[src/rtl/adc_dac_sequencer_pkg.sv]
// Shared types and default sizing for the ADC/DAC conversion sequencer.
package adc_dac_pkg;

   localparam int unsigned DATA_W_DEF = 10;
   localparam int unsigned NUM_CH_DEF = 4;
   localparam int unsigned CH_W_DEF   = $clog2(NUM_CH_DEF);

   typedef enum logic [2:0] {
      IDLE,
      WAIT_TICK,
      START,
      CONVERT,
      STORE
   } seq_state_t;

endpackage

[src/rtl/adc_dac_sequencer_if.sv]
// ADC conversion handshake between the sequencer (master) and the converter (slave).
interface adc_dac_sequencer_if #(
   parameter int unsigned DATA_W = 10,
   parameter int unsigned CH_W   = 2
);
   logic              adc_start;
   logic [CH_W-1:0]   adc_ch;
   logic              adc_done;
   logic [DATA_W-1:0] adc_data;

   modport master (output adc_start, adc_ch, input adc_done, adc_data);
   modport slave  (input adc_start, adc_ch, output adc_done, adc_data);
endinterface

[src/rtl/adc_dac_sequencer_rr_channel_pick.sv]
// Round-robin picker: first enabled channel strictly after last_ch, wrapping.
module rr_channel_pick
   import adc_dac_pkg::*;
#(
   parameter int unsigned NUM_CH = NUM_CH_DEF,
   localparam int unsigned CH_W  = $clog2(NUM_CH)
) (
   input  logic [NUM_CH-1:0] ch_mask,
   input  logic [CH_W-1:0]   last_ch,
   output logic [CH_W-1:0]   next_ch,
   output logic              any_en
);

   int unsigned idx;

   // Scan offsets from farthest to nearest so the nearest enabled channel wins.
   always_comb begin
      next_ch = '0;
      idx     = 0;
      any_en  = |ch_mask;
      for (int unsigned k = NUM_CH; k >= 1; k--) begin
         idx = (32'(last_ch) + k) % NUM_CH;
         if (ch_mask[idx]) next_ch = CH_W'(idx);
      end
   end

endmodule

[src/rtl/adc_dac_sequencer.sv]
// Multi-channel conversion scheduler: tick divider, round-robin ADC sequencing,
// per-channel sample store, DAC playback load and sticky protocol error flags.
module adc_dac_sequencer
   import adc_dac_pkg::*;
#(
   parameter int unsigned DATA_W       = DATA_W_DEF,
   parameter int unsigned NUM_CH       = NUM_CH_DEF,
   parameter int unsigned DIV_W        = 16,
   parameter int unsigned CONV_TIMEOUT = 64,
   localparam int unsigned CH_W        = $clog2(NUM_CH)
) (
   input  logic                clk,
   input  logic                rst,
   input  logic                enable,
   input  logic [NUM_CH-1:0]   ch_mask,
   input  logic [DIV_W-1:0]    sample_div,
   input  logic [CH_W-1:0]     dac_sel,
   input  logic                err_clr,
   adc_dac_sequencer_if.master adc,
   output logic                sample_valid,
   output logic [CH_W-1:0]     sample_ch,
   output logic [DATA_W-1:0]   sample_data,
   output logic                dac_load,
   output logic [DATA_W-1:0]   dac_data,
   output logic                overrun,
   output logic                timeout_err
);

   localparam int unsigned TMR_W = $clog2(CONV_TIMEOUT + 1);

   seq_state_t        state, state_nxt;
   logic [DIV_W-1:0]  div_cnt;
   logic [TMR_W-1:0]  timer;
   logic [CH_W-1:0]   last_ch;
   logic [CH_W-1:0]   pick_ch;
   logic              any_en;
   logic              tick;
   logic              busy;
   logic              conv_done;
   logic              conv_abort;
   logic [DATA_W-1:0] samples [NUM_CH];

   rr_channel_pick #(.NUM_CH(NUM_CH)) u_pick (
      .ch_mask (ch_mask),
      .last_ch (last_ch),
      .next_ch (pick_ch),
      .any_en  (any_en)
   );

   assign tick       = enable && (div_cnt == sample_div);
   assign busy       = (state == START) || (state == CONVERT) || (state == STORE);
   assign conv_done  = (state == CONVERT) && adc.adc_done;
   assign conv_abort = (state == CONVERT) && !adc.adc_done
                       && (timer == TMR_W'(CONV_TIMEOUT - 1));
   assign sample_data = samples[sample_ch];

   always_ff @(posedge clk or negedge rst) begin
      if (!rst) state <= IDLE;
      else      state <= state_nxt;
   end

   always_comb begin
      state_nxt = state;
      case (state)
         IDLE:      if (enable) state_nxt = WAIT_TICK;
         WAIT_TICK: begin
            if (!enable)              state_nxt = IDLE;
            else if (tick && any_en)  state_nxt = START;
         end
         START:     state_nxt = CONVERT;
         CONVERT: begin
            if (conv_done)       state_nxt = STORE;
            else if (conv_abort) state_nxt = enable ? WAIT_TICK : IDLE;
         end
         STORE:     state_nxt = enable ? WAIT_TICK : IDLE;
         default:   state_nxt = IDLE;
      endcase
   end

   always_ff @(posedge clk or negedge rst) begin
      if (!rst)                   div_cnt <= '0;
      else if (!enable || tick)   div_cnt <= '0;
      else                        div_cnt <= div_cnt + DIV_W'(1);
   end

   always_ff @(posedge clk or negedge rst) begin
      if (!rst)                  timer <= '0;
      else if (state == CONVERT) timer <= timer + TMR_W'(1);
      else                       timer <= '0;
   end

   // adc_ch doubles as the picked-channel register, so it is stable from START on.
   always_ff @(posedge clk or negedge rst) begin
      if (!rst) begin
         adc.adc_start <= 1'b0;
         adc.adc_ch    <= '0;
         last_ch       <= CH_W'(NUM_CH - 1);
      end else begin
         adc.adc_start <= (state_nxt == START);
         if (state == WAIT_TICK && state_nxt == START) adc.adc_ch <= pick_ch;
         if (state == START) last_ch <= adc.adc_ch;
      end
   end

   always_ff @(posedge clk or negedge rst) begin
      if (!rst) begin
         sample_valid <= 1'b0;
         sample_ch    <= '0;
         dac_load     <= 1'b0;
         dac_data     <= '0;
         for (int unsigned i = 0; i < NUM_CH; i++) samples[i] <= '0;
      end else begin
         sample_valid <= conv_done;
         dac_load     <= conv_done && (adc.adc_ch == dac_sel);
         if (conv_done) begin
            samples[adc.adc_ch] <= adc.adc_data;
            sample_ch           <= adc.adc_ch;
            if (adc.adc_ch == dac_sel) dac_data <= adc.adc_data;
         end
      end
   end

   always_ff @(posedge clk or negedge rst) begin
      if (!rst) begin
         overrun     <= 1'b0;
         timeout_err <= 1'b0;
      end else begin
         if (tick && busy)  overrun <= 1'b1;
         else if (err_clr)  overrun <= 1'b0;
         if (conv_abort)    timeout_err <= 1'b1;
         else if (err_clr)  timeout_err <= 1'b0;
      end
   end

endmodule

[src/flat_wrapper.sv]
// flat-port wrapper written by rule: the top's interface ports become plain ports
module adc_dac_sequencer_flat import adc_dac_pkg::*;
#(
   parameter int unsigned DATA_W       = DATA_W_DEF,
   parameter int unsigned NUM_CH       = NUM_CH_DEF,
   parameter int unsigned DIV_W        = 16,
   parameter int unsigned CONV_TIMEOUT = 64,
   localparam int unsigned CH_W        = $clog2(NUM_CH)
)
  (clk, rst, enable, ch_mask, sample_div, dac_sel, err_clr, sample_valid, sample_ch, sample_data, dac_load, dac_data, overrun, timeout_err, adc_adc_start, adc_adc_ch, adc_adc_done, adc_adc_data);
  adc_dac_sequencer_if #(.DATA_W(DATA_W), .CH_W(2)) adc_i ();
  input  logic clk;
  input  logic rst;
  input  logic enable;
  input  logic [NUM_CH-1:0] ch_mask;
  input  logic [DIV_W-1:0] sample_div;
  input  logic [CH_W-1:0] dac_sel;
  input  logic err_clr;
  output logic sample_valid;
  output logic [CH_W-1:0] sample_ch;
  output logic [DATA_W-1:0] sample_data;
  output logic dac_load;
  output logic [DATA_W-1:0] dac_data;
  output logic overrun;
  output logic timeout_err;
  output wire logic [$bits(adc_i.adc_start)-1:0] adc_adc_start;
  output wire logic [$bits(adc_i.adc_ch)-1:0] adc_adc_ch;
  input wire logic [$bits(adc_i.adc_done)-1:0] adc_adc_done;
  input wire logic [$bits(adc_i.adc_data)-1:0] adc_adc_data;
  assign adc_adc_start = adc_i.adc_start;
  assign adc_adc_ch = adc_i.adc_ch;
  assign adc_i.adc_done = adc_adc_done;
  assign adc_i.adc_data = adc_adc_data;
  adc_dac_sequencer #(.DATA_W(DATA_W), .NUM_CH(NUM_CH), .DIV_W(DIV_W), .CONV_TIMEOUT(CONV_TIMEOUT)) u_core (.clk(clk), .rst(rst), .enable(enable), .ch_mask(ch_mask), .sample_div(sample_div), .dac_sel(dac_sel), .err_clr(err_clr), .adc(adc_i), .sample_valid(sample_valid), .sample_ch(sample_ch), .sample_data(sample_data), .dac_load(dac_load), .dac_data(dac_data), .overrun(overrun), .timeout_err(timeout_err));
endmodule
[config.mk]
export PLATFORM = asap7
export DESIGN_NAME = adc_dac_sequencer_flat
export DESIGN_NICKNAME = d
export VERILOG_FILES = /design/src/rtl/adc_dac_sequencer_pkg.sv /design/src/rtl/adc_dac_sequencer_if.sv /design/src/rtl/adc_dac_sequencer_rr_channel_pick.sv /design/src/rtl/adc_dac_sequencer.sv /design/src/flat_wrapper.sv
export SDC_FILE = /design/constraint.sdc
export NUM_CORES = 1
export LEC_CHECK = 0
export BUFFER_PORTS_ARGS = -buffer_cell BUFx2_ASAP7_75t_R
export CAP_MARGIN = 20
export CORE_ASPECT_RATIO = 0.5
export CORE_MARGIN = 1.5
export CORE_UTILIZATION = 50
export CORNER = BC
export CTS_BUF_LIST = BUFx8_ASAP7_75t_R
export DETAILED_ROUTE_END_ITERATION = 8
export PLACE_DENSITY = 0.73
export RECOVER_POWER = 100
export SLEW_MARGIN = 0
export SYNTH_ARGS = -nofsm -noshare
export SYNTH_HDL_FRONTEND = slang
export SYNTH_SLANG_ARGS = --single-unit
[constraint.sdc]
# times in ps, capacitances in fF
create_clock -name clk -period 326 [get_ports clk]
set_clock_uncertainty 5 [all_clocks]
set_input_delay 97.8 -clock clk [delete_from_list [all_inputs] [get_ports clk]]
set_output_delay 97.8 -clock clk [all_outputs]
set_load 0.5 [all_outputs]
==> run_results.csv, run 1 <==
group,metric,value,unit
synth,syn_area,65.00,um^2
timing,fin_crit,307.8,ps
drt,antenna_left,0,
timing,period_share,0.9441,
synth,ys_seq_elements,86,
finish,design_area,76.14,um^2
placement,finalWeightedCongestion,0.5478,
floorplan,start_util,0.5159,
floorplan,die_x,19.12,um
timing,finalSetupViolations,0,
clocking,clock-sinks,86,
drt,routedWlPerCell,1.831,um
clocking,hold_buffers,0,
floorplan,die_area,211.6,um^2
global_routing,overflow,0,
drt,routed-via-count,4327,
finish,nFillCells,705,
setup_path,slowest_stage,"DFFASRHQNx1",
drt,routed_wirelength,1.192,mm
global_routing,grt_max_degree,50,
timing,tns,0,ps
synth,synthCells,441,
timing,drv_slew,0,
setup_path,crit_arrival,205,ps
drt,first_pass_iters,4,
timing,setup_ws,18.21,ps
clocking,clkLatencyLatePin,41,ps
finish,drive_above_1_share,0.2799,
setup_path,crit_type,"register to output pin",
timing,grt_setup_unrepaired,"no",
drt,drt_iter0_markers,88,
pwr,p_per_area,8412,mW/mm^2
finish,seq_area,32.60,um^2
timing,slew-limit-headroom,0.4781,
timing,worstMarginPinSlew,167.0,ps
floorplan,fp-row-count,29,
min_path,whs_path_depth,1,
synth,synth.avg_cell_area,0.1474,um^2
placement,dpl.hpwl,877.4,um
clocking,ctsResizeCount,0,
timing,fmax,3249,MHz
setup_path,worst-path-buf-inv,2,
finish,area_growth,17.14,%
drt,viasPerCell,6.647,
finish,antenna_cells,0,
synth,yosysWarnings,1,
synth,synth_cell_types,35,
status,status,"finished, final reports clean",
floorplan,die_h,11.06,um
pwr,p_leak,42.04,nW
finish,final_nets,626,
setup_path,rrSetupSlack,71,ps
job,maxCapViolCount,0,
min_path,hold_class,"register to register",
setup_path,endpoint_kind,"output pin",
clocking,post-cts-setup-buffers,0,
min_path,hp-start,"u_core.timeout_err",
global_routing,grt_use_total,0.07070,
setup_path,critical-path-max-stage-delay,65,ps
min_path,min_to,"u_core.timeout_err",
setup_path,r2r-start,"u_core.div_cnt[0]",
floorplan,ios,66,
synth,seq_area_frac_synth,0.5016,
setup_path,cp-start-kind,"register",
timing,whs,35.63,ps
setup_path,r2r-end,"u_core.div_cnt[15]",
placement,io_buffers,65,
setup_path,worstPathMaxFanout,14,
drt,drc,0,
pwr,peakVddDrop,0.003432,V
placement,dpl_cell_area,74.12,um^2
clocking,cts_made_buffers,9,
clocking,cts_tree,"done",
global_routing,grt_pass1_wl,1.963,mm
setup_path,cp_cell_sequence,"BUFx3 > NAND2x1 > OA211x2 > AO21x1 > BUFx2",
placement,place_ws,48.00,ps
clocking,cts_max_path_buffers,2,
finish,multi_input_area,28.62,um^2
clocking,cts.reportedPaths.clkPinSlew,13,ps
setup_path,required,223,ps
clocking,htree_levels,3,
setup_path,worstRegToRegCells,6,
floorplan,core,126.0,um^2
timing,hold_viol,0,
setup_path,crit_family,"flip-flops",
global_routing,grt_pass1_vias,4108,
clocking,cts-root-buf,"BUFx8",
-- routing by layer --
layer / wire (um) / vias to the layer above / part of all wire / GRT usage
M7: 0 / - / 0 / 0
M6: 0 / 0 / 0 / 0
M5: 49 / 0 / 0.041 / 0.02347
M4: 90 / 48 / 0.076 / 0.02219
M3: 576 / 214 / 0.48 / 0.1413
M2: 475 / 2390 / 0.40 / 0.1586
M1: - / 1675 / - / -
-- layout make-up --
cell class                      count  area share
Clock buffer                       11     0.02528
Clock inverter                      4    0.003638
Inverter                           45     0.02585
Multi-Input combinational cell    289      0.3759
Sequential cell                    86      0.4282
Tap cell                           58     0.02221
Tie cell                           86     0.04941
Timing Repair Buffer               72     0.06951
-- worst max-delay path by stage --
stage,from,endpoint,slack (ps),cells past startpoint
2_1_floorplan,sample_div[7],u_core.div_cnt[8],71,8
3_3_place_gp,sample_div[7],u_core.div_cnt[9],52,7
3_5_place_dp,sample_div[7],u_core.div_cnt[10],48,7
4_1_cts,u_core.sample_ch[1],sample_data[6],17,4
5_1_grt,u_core.sample_ch[1],sample_data[6],10,4
6_report,u_core.sample_ch[1],sample_data[6],18,5
-- placed cells by master (no fill, tap or decap), types with 10 or more instances in the layout --
| cell | synthesis | layout |
|---|---|---|
| AND2x2 | 9 | 10 |
| AND3x1 | 17 | 17 |
| AO21x1 | 57 | 57 |
| BUFx2 | 16 | 69 |
| BUFx8 | 0 | 11 |
| DFFASRHQNx1 | 86 | 86 |
| INVx1 | 45 | 46 |
| NAND2x1 | 41 | 41 |
| NOR2x1 | 44 | 44 |
| OA211x2 | 11 | 11 |
| OA21x2 | 19 | 19 |
| OAI21x1 | 17 | 17 |
| OR2x2 | 14 | 14 |
| TIEHIx1 | 1 | 86 |
| XOR2x2 | 11 | 11 |
-- synthesized netlist by cell type (all sizes together) --
cell type,count,area share
AOI21,2,0.0036
OR5,1,0.0018
AO21,57,0.077
AND3,23,0.032
AND2,11,0.017
TIEHI,1,0.00067
AO222,1,0.0027
AO221,1,0.0022
INV,45,0.030
AO22,2,0.0040
BUF,20,0.026
OA222,1,0.0027
XNOR2,2,0.0049
AOI221,1,0.0031
OA21,19,0.030
OR2,15,0.021
XOR2,11,0.027
OAI21,17,0.031
NAND2,41,0.055
NOR2,44,0.059
AND4,5,0.0079
NAND3,1,0.0025
OR3,12,0.017
OR4,6,0.0096
DFFASRHQN,86,0.50
OA211,11,0.020
OAI22,5,0.011
-- through the flow --
| step | util | std cells | power (mW) |
|---|---|---|---|
| after floorplan | - | 526 | 0.3301 |
| final | 0.6043 | 651 | 0.6405 |
| after global placement | 0.5883 | 636 | 0.3542 |
| after detailed placement | 0.5883 | 636 | 0.3546 |
| after CTS | 0.6058 | 651 | 0.6452 |
| after global routing | 0.6043 | 651 | 0.6586 |
-- registers in the layout, indices dropped and copies added, names as in the netlist --
signal                cells
u_core.timer              7
u_core.overrun            1
u_core.last_ch            2
u_core.state              2
u_core.dac_load           1
u_core.timeout_err        1
u_core.adc.adc_ch         2
u_core.dac_data          10
u_core.sample_valid       1
u_core.adc.adc_start      1
u_core.samples           40
u_core.div_cnt           16
u_core.sample_ch          2
-- cell families after synthesis --
kind of cell / synth area share
other cells: 0.0006729
compound gates: 0.1864
buf+inv: 0.05630
flops: 0.5016
xor+xnor: 0.03208
simple gates: 0.2230
-- where the power goes --
part / internal (mW) / total, mW / switching (mW)
logic: 0.0197 / 0.0535 / 0.0337
clock network: 0.158 / 0.293 / 0.135
registers: 0.290 / 0.294 / 0.00348
(Power assumes the default switching activity.)
==> run 2: changes to the inputs <==
- CTS_CLUSTER_SIZE: not set -> 25
- MAX_ROUTING_LAYER: not set -> M5
- SLEW_MARGIN: 0 -> not set
==> run 2 against run 1 <==
  * Global-route usage rose by 2.3 points
  * Combinational power barely moved
  * Non-clock buffer count did not move
  * Worst setup slack improved by 1.6 ps
  * Register-to-register slack barely moved
  * Total power fell by 1.5%
  * First-iteration DRC count fell by 2.3%
  * Critical path depth fell by 1
  * Maximum frequency rose by 0.51%
  * Die area did not move
==> run_results.csv, run 2 (synthesis gave the netlist of run 1 again) <==
group,metric,value,unit
status,status,"finished, final reports clean",
drt,viasPerCell,6.727,
clocking,clkLatencyLatePin,41,ps
floorplan,core,126.0,um^2
setup_path,worst-path-buf-inv,2,
setup_path,worstRegToRegCells,6,
min_path,min_to,"u_core.timeout_err",
setup_path,worstPathMaxFanout,10,
drt,first_pass_iters,4,
timing,period_share,0.9393,
clocking,ctsResizeCount,0,
setup_path,endpoint_kind,"output pin",
pwr,p_seq_frac,0.466,
placement,dpl.hpwl,881.5,um
pwr,p_per_area,8302,mW/mm^2
setup_path,cp_cell_sequence,"INVx1 > OAI21x1 > AO21x1 > BUFx2",
pwr,cellInternalPower,0.4546,mW
drt,wl_m4,95,um
clocking,clock-sinks,86,
finish,seq_area,32.60,um^2
floorplan,fp-row-count,29,
finish,largest_register,"u_core.samples",
setup_path,rrSetupSlack,71,ps
clocking,hold_buffers,0,
placement,finalWeightedCongestion,0.5793,
job,maxCapViolCount,0,
min_path,hp-start,"u_core.timeout_err",
clocking,cts.reportedPaths.clkPinSlew,13,ps
setup_path,crit_cells,4,
floorplan,ios,66,
floorplan,die_x,19.12,um
global_routing,overflow,0,
finish,largest_reg_flops,40,
floorplan,start_util,0.5159,
clocking,cts_tree,"done",
drt,wl_m2,469,um
timing,whs,36.06,ps
pwr,peakVddDrop,0.003232,V
pwr,p_leak,41.86,nW
clocking,cts_max_path_buffers,2,
pwr,netSwitchingPower,0.1763,mW
timing,drv_slew,0,
drt,routed-via-count,4379,
floorplan,die_area,211.6,um^2
min_path,hold_class,"register to register",
timing,fin_crit,306.2,ps
timing,worstMarginPinSlew,167.6,ps
global_routing,grt_max_degree,50,
placement,io_buffers,65,
finish,layout_common_cells,"DFFASRHQNx1, TIEHIx1, BUFx2",
drt,drc,0,
timing,slew-limit-headroom,0.4763,
drt,routedWlPerCell,1.854,um
drt,antenna_left,0,
setup_path,crit_arrival,203,ps
finish,multi_input_area,28.61,um^2
finish,final_nets,626,
setup_path,required,223,ps
timing,finalSetupViolations,0,
pwr,p_comb_frac,0.085,
global_routing,grt_use_total,0.09366,
timing,hold_viol,0,
setup_path,crit_type,"register to output pin",
min_path,whs_path_depth,1,
timing,tns,0,ps
timing,grt_setup_unrepaired,"no",
clocking,htree_levels,3,
floorplan,die_h,11.06,um
setup_path,r2r-end,"u_core.div_cnt[15]",
clocking,cts_made_buffers,9,
finish,drive_above_1_share,0.2782,
finish,area_growth,16.91,%
setup_path,r2r-start,"u_core.div_cnt[0]",
setup_path,crit_family,"buffers and inverters",
finish,reg_top3,"u_core.samples: 40 flops, u_core.div_cnt: 16 flops, u_core.dac_data: 10 flops",
timing,fmax,3266,MHz
finish,antenna_cells,0,
global_routing,grt_pass1_wl,1.995,mm
global_routing,grt_pass1_vias,4186,
pwr,p_clk_frac,0.449,
clocking,cts-root-buf,"BUFx8",
setup_path,slowest_stage,"DFFASRHQNx1",
setup_path,cp-start-kind,"register",
finish,nFillCells,739,
drt,routed_wirelength,1.207,mm
pwr,swShare,0.2794,
clocking,post-cts-setup-buffers,0,
setup_path,critical-path-max-stage-delay,64,ps
drt,dr_wl_m3,587,um
drt,drt_iter0_markers,86,
==> run 2: changes by cell type in the layout (fill, tap and decap cells not counted), sizes merged <==
cell / change
BUF: -1
INV: +1
==> run 2: worst max-delay path by stage <==
stage | to | slack, ps | start
2_1_floorplan | u_core.div_cnt[8] | 71 | sample_div[7]
3_3_place_gp | u_core.div_cnt[9] | 52 | sample_div[7]
3_5_place_dp | u_core.div_cnt[10] | 49 | sample_div[7]
4_1_cts | sample_data[6] | 18 | u_core.sample_ch[1]
5_1_grt | sample_data[6] | 10 | u_core.sample_ch[1]
6_report | sample_data[6] | 20 | u_core.sample_ch[1]
==> run 2: metal layers <==
| layer | part of all wire | GRT usage | vias to the layer above |
|---|---|---|---|
| M1 | - | - | 1675 |
| M2 | 0.39 | 0.1631 | 2433 |
| M3 | 0.49 | 0.1430 | 216 |
| M4 | 0.079 | 0.02146 | 55 |
| M5 | 0.045 | 0.02444 | 0 |
| M6 | 0 | - | 0 |
| M7 | 0 | - | - |
==> run 2: area by class of cell <==
class                           instances  area share
Multi-Input combinational cell        289      0.3764
Tie cell                               86     0.04950
Clock inverter                          5    0.004221
Clock buffer                           10     0.02302
Tap cell                               58     0.02226
Inverter                               45     0.02590
Sequential cell                        86      0.4290
Timing Repair Buffer                   72     0.06965
==> run 2: stage by stage <==
step	setup slack (ps)	cells	util	total power [mW]	area [um^2]
floorplan	71.39	526	-	0.3301	68.72
global placement	51.51	636	0.5883	0.3542	74.12
detailed placement	49.26	636	0.5883	0.3548	74.12
CTS	17.60	651	0.6047	0.6335	76.20
global route	9.688	651	0.6031	0.6469	75.99
finish	19.79	651	0.6031	0.6309	75.99
==> run 2: power by group through the flow <==
| stage | Clock [mW] | Combinational (mW) | Sequential, mW |
|---|---|---|---|
| finish | 0.283 | 0.0537 | 0.294 |
| global route | 0.296 | 0.0570 | 0.294 |
| floorplan | 0 | 0.0306 | 0.299 |
| detailed placement | 0 | 0.0542 | 0.301 |
| global placement | 0 | 0.0536 | 0.301 |
| CTS | 0.286 | 0.0543 | 0.294 |
==> run 2: worst register-to-register path, stage delays in order (launching register included) <==
cell and delay, ps:
DFFASRHQNx1 62, OR4x1 50, OR3x1 37, OR3x2 31
OR2x2 20, XOR2x2 25, AND2x4 13
==> run 3: changes to the inputs <==
- ABC_AREA: not set -> 1
- CORE_UTILIZATION: 50 -> 40
- CTS_BUF_LIST: BUFx8_ASAP7_75t_R -> BUFx16f_ASAP7_75t_R
- PLACE_DENSITY: 0.73 -> 0.61
==> run 3 against run 2 <==
  * Register-to-register slack better by 3 ps
  * Critical path depth is 2 higher
  * Core utilization is 13 points lower
  * Die area is 35% higher
  * Sequential share of layout area is 5.7 points lower
  * Final cell count is 17% higher
  * Worst setup slack worse by 0.99 ps
==> run_results.csv, run 3 <==
group,metric,value,unit
status,status,"finished, final reports clean",
clocking,clock-sinks,86,
timing,setup_ws,18.79,ps
clocking,ctsResizeCount,0,
global_routing,grt_pass1_wl,2.313,mm
pwr,peakVddDrop,0.005285,V
floorplan,core,183.7,um^2
setup_path,endpoint_kind,"output pin",
clocking,htree_levels,3,
clocking,cts-root-buf,"BUFx16f",
floorplan,ios,66,
pwr,p_per_area,12050,mW/mm^2
finish,multi_input_area,37.30,um^2
finish,layout_common_cells,"DFFASRHQNx1, TIEHIx1, AO21x1, NAND2x1, NOR2x1",
synth,synthTopCellsByArea,"DFFASRHQNx1, AO21x1, NOR2x1",
synth,synth.avg_cell_area,0.1391,um^2
synth,synthCells,546,
timing,fin_crit,307.2,ps
drt,drt_iter0_markers,65,
finish,largest_reg_flops,40,
global_routing,overflow,0,
clocking,cts_made_buffers,9,
finish,antenna_cells,0,
setup_path,crit_family,"buffers and inverters",
floorplan,die_x,22.49,um
placement,place_ws,51.85,ps
finish,nFillCells,989,
finish,drive_above_1_share,0.2182,
pwr,p_total,1.056,mW
synth,synth_top_area_share,0.4292,
pwr,p_clk_frac,0.429,
synth,ys.flop_type,"DFFASRHQNx1",
timing,drv_slew,0,
synth,yosys-top-cells-count,"DFFASRHQNx1, AO21x1, NOR2x1, NAND2x1, INVx1",
global_routing,grt_pass1_vias,4724,
placement,io_buffers,65,
pwr,swShare,0.3053,
finish,fin_util,0.4769,
timing,worstMarginPinSlew,146.0,ps
finish,seq_area,32.60,um^2
timing,period_share,0.9424,
synth,synth_top_area_cell,"DFFASRHQNx1",
setup_path,cp-start-kind,"register",
clocking,cts_max_path_buffers,2,
synth,ys_seq_elements,86,
placement,finalWeightedCongestion,0.5913,
global_routing,grt_max_degree,27,
placement,dpl.hpwl,1.089,mm
drt,routed_wirelength,1.428,mm
drt,antenna_left,0,
synth,seq_area_frac_synth,0.4292,
setup_path,cp_cell_sequence,"INVx1 > BUFx2 > AO21x1 > AO21x1 > NAND2x1 > BUFx2",
job,maxCapViolCount,0,
timing,grt_setup_unrepaired,"no",
synth,yosysWarnings,1,
pwr,cellInternalPower,0.7333,mW
setup_path,critical-path-max-stage-delay,42,ps
floorplan,die_area,286.6,um^2
timing,hold_viol,0,
floorplan,fp-row-count,35,
timing,tns,0,ps
finish,largest_register,"u_core.samples",
clocking,clkLatencyLatePin,39,ps
pwr,netSwitchingPower,0.3223,mW
setup_path,required,223,ps
drt,routed-via-count,4898,
pwr,p_comb_frac,0.222,
clocking,hold_buffers,0,
drt,viasPerCell,6.428,
setup_path,crit_arrival,204,ps
setup_path,crit_type,"register to output pin",
synth,yosysMostFrequentCell,"DFFASRHQNx1",
timing,slew-limit-headroom,0.5438,
setup_path,slowest_stage,"DFFASRHQNx1",
synth,syn_area,75.96,um^2
timing,fmax,3255,MHz
floorplan,die_h,12.74,um
timing,finalSetupViolations,0,
pwr,p_leak,44.94,nW
clocking,cts.reportedPaths.clkPinSlew,10,ps
setup_path,worst-path-buf-inv,3,
drt,first_pass_iters,4,
synth,synthArstFlopShare,1.000,
setup_path,worstPathMaxFanout,13,
pwr,p_seq_frac,0.350,
synth,synth_cell_types,36,
global_routing,grt_use_total,0.08091,
clocking,post-cts-setup-buffers,0,
clocking,cts_tree,"done",
finish,area_growth,15.34,%
drt,routedWlPerCell,1.874,um
floorplan,start_util,0.4135,
finish,reg_top3,"u_core.samples: 40 flops, u_core.div_cnt: 16 flops, u_core.dac_data: 10 flops",
finish,final_nets,724,
drt,drc,0,
min_path,hold_class,"register to register",
==> run 3: changes by cell type after synthesis, sizes merged, moves of 8 or more <==
cell and change:
AND3 -9, OR2 -13, NOR2 +44, NOR3 +8, OR3 -10, INV +13, OA211 -11, AO21 +23
NAND2 +44
==> run 3: per-stage QoR <==
step / hold slack [ps] / cells / cell area, um^2
floorplan: 32.80 / 631 / 79.68
global placement: 35.28 / 746 / 84.23
detailed placement: 35.29 / 746 / 84.23
CTS: 35.67 / 762 / 88.24
global route: 37.06 / 762 / 87.61
finish: 35.15 / 762 / 87.61
==> run 3: final timing paths <==
kind,from,endpoint,slack [ps],depth (start not counted)
min in group asynchronous,rst,u_core.samples[9],67,1
worst max-delay path,u_core.sample_ch[0],sample_data[1],19,6
worst min-delay path,u_core.overrun,u_core.overrun,35,1
worst max register to register,u_core.div_cnt[10],u_core.div_cnt[13],74,7
worst min register to register,u_core.overrun,u_core.overrun,35,1
max in group asynchronous,rst,u_core.state[0],181,2
==> run 3: power groups by stage <==
stage / Clock [mW] / Sequential [mW] / Combinational, mW
after floorplan: 0 / 0.373 / 0.170
after global placement: 0 / 0.376 / 0.237
after detailed placement: 0 / 0.376 / 0.237
after CTS: 0.458 / 0.370 / 0.238
after global routing: 0.469 / 0.371 / 0.249
final: 0.453 / 0.369 / 0.234
==> run 3: routing by layer <==
metal  vias to the layer above  share of wire  wire, um  global-route usage
M4                          53          0.057        81             0.01766
M1                        1946              -         -                   -
M3                         189           0.49       695              0.1247
M6                           0              0         0                   -
M2                        2710           0.42       606              0.1436
M5                           0          0.032        45             0.01705
M7                           -              0         0                   -
==> run 3: final cells by class <==
class,count,area share
flip-flops and latches,86,0.3721
clock buffers,9,0.03295
clock inverters,7,0.01281
inverters,58,0.02996
well taps,70,0.02330
repair buffers,72,0.06024
tie cells,86,0.04294
multi-input cells,374,0.4257
==> run 3: cell families (layout without fill, tap and decap cells) <==
logic type | Yosys count | in the layout | synth area share
other | 1 | 86 | 0.0005758
buffers and inverters | 85 | 146 | 0.07236
XOR/XNOR | 12 | 12 | 0.02572
flip-flops | 86 | 86 | 0.4292
AO/OA/AOI/OAI | 133 | 133 | 0.1716
AND/OR/NAND/NOR | 229 | 229 | 0.3006
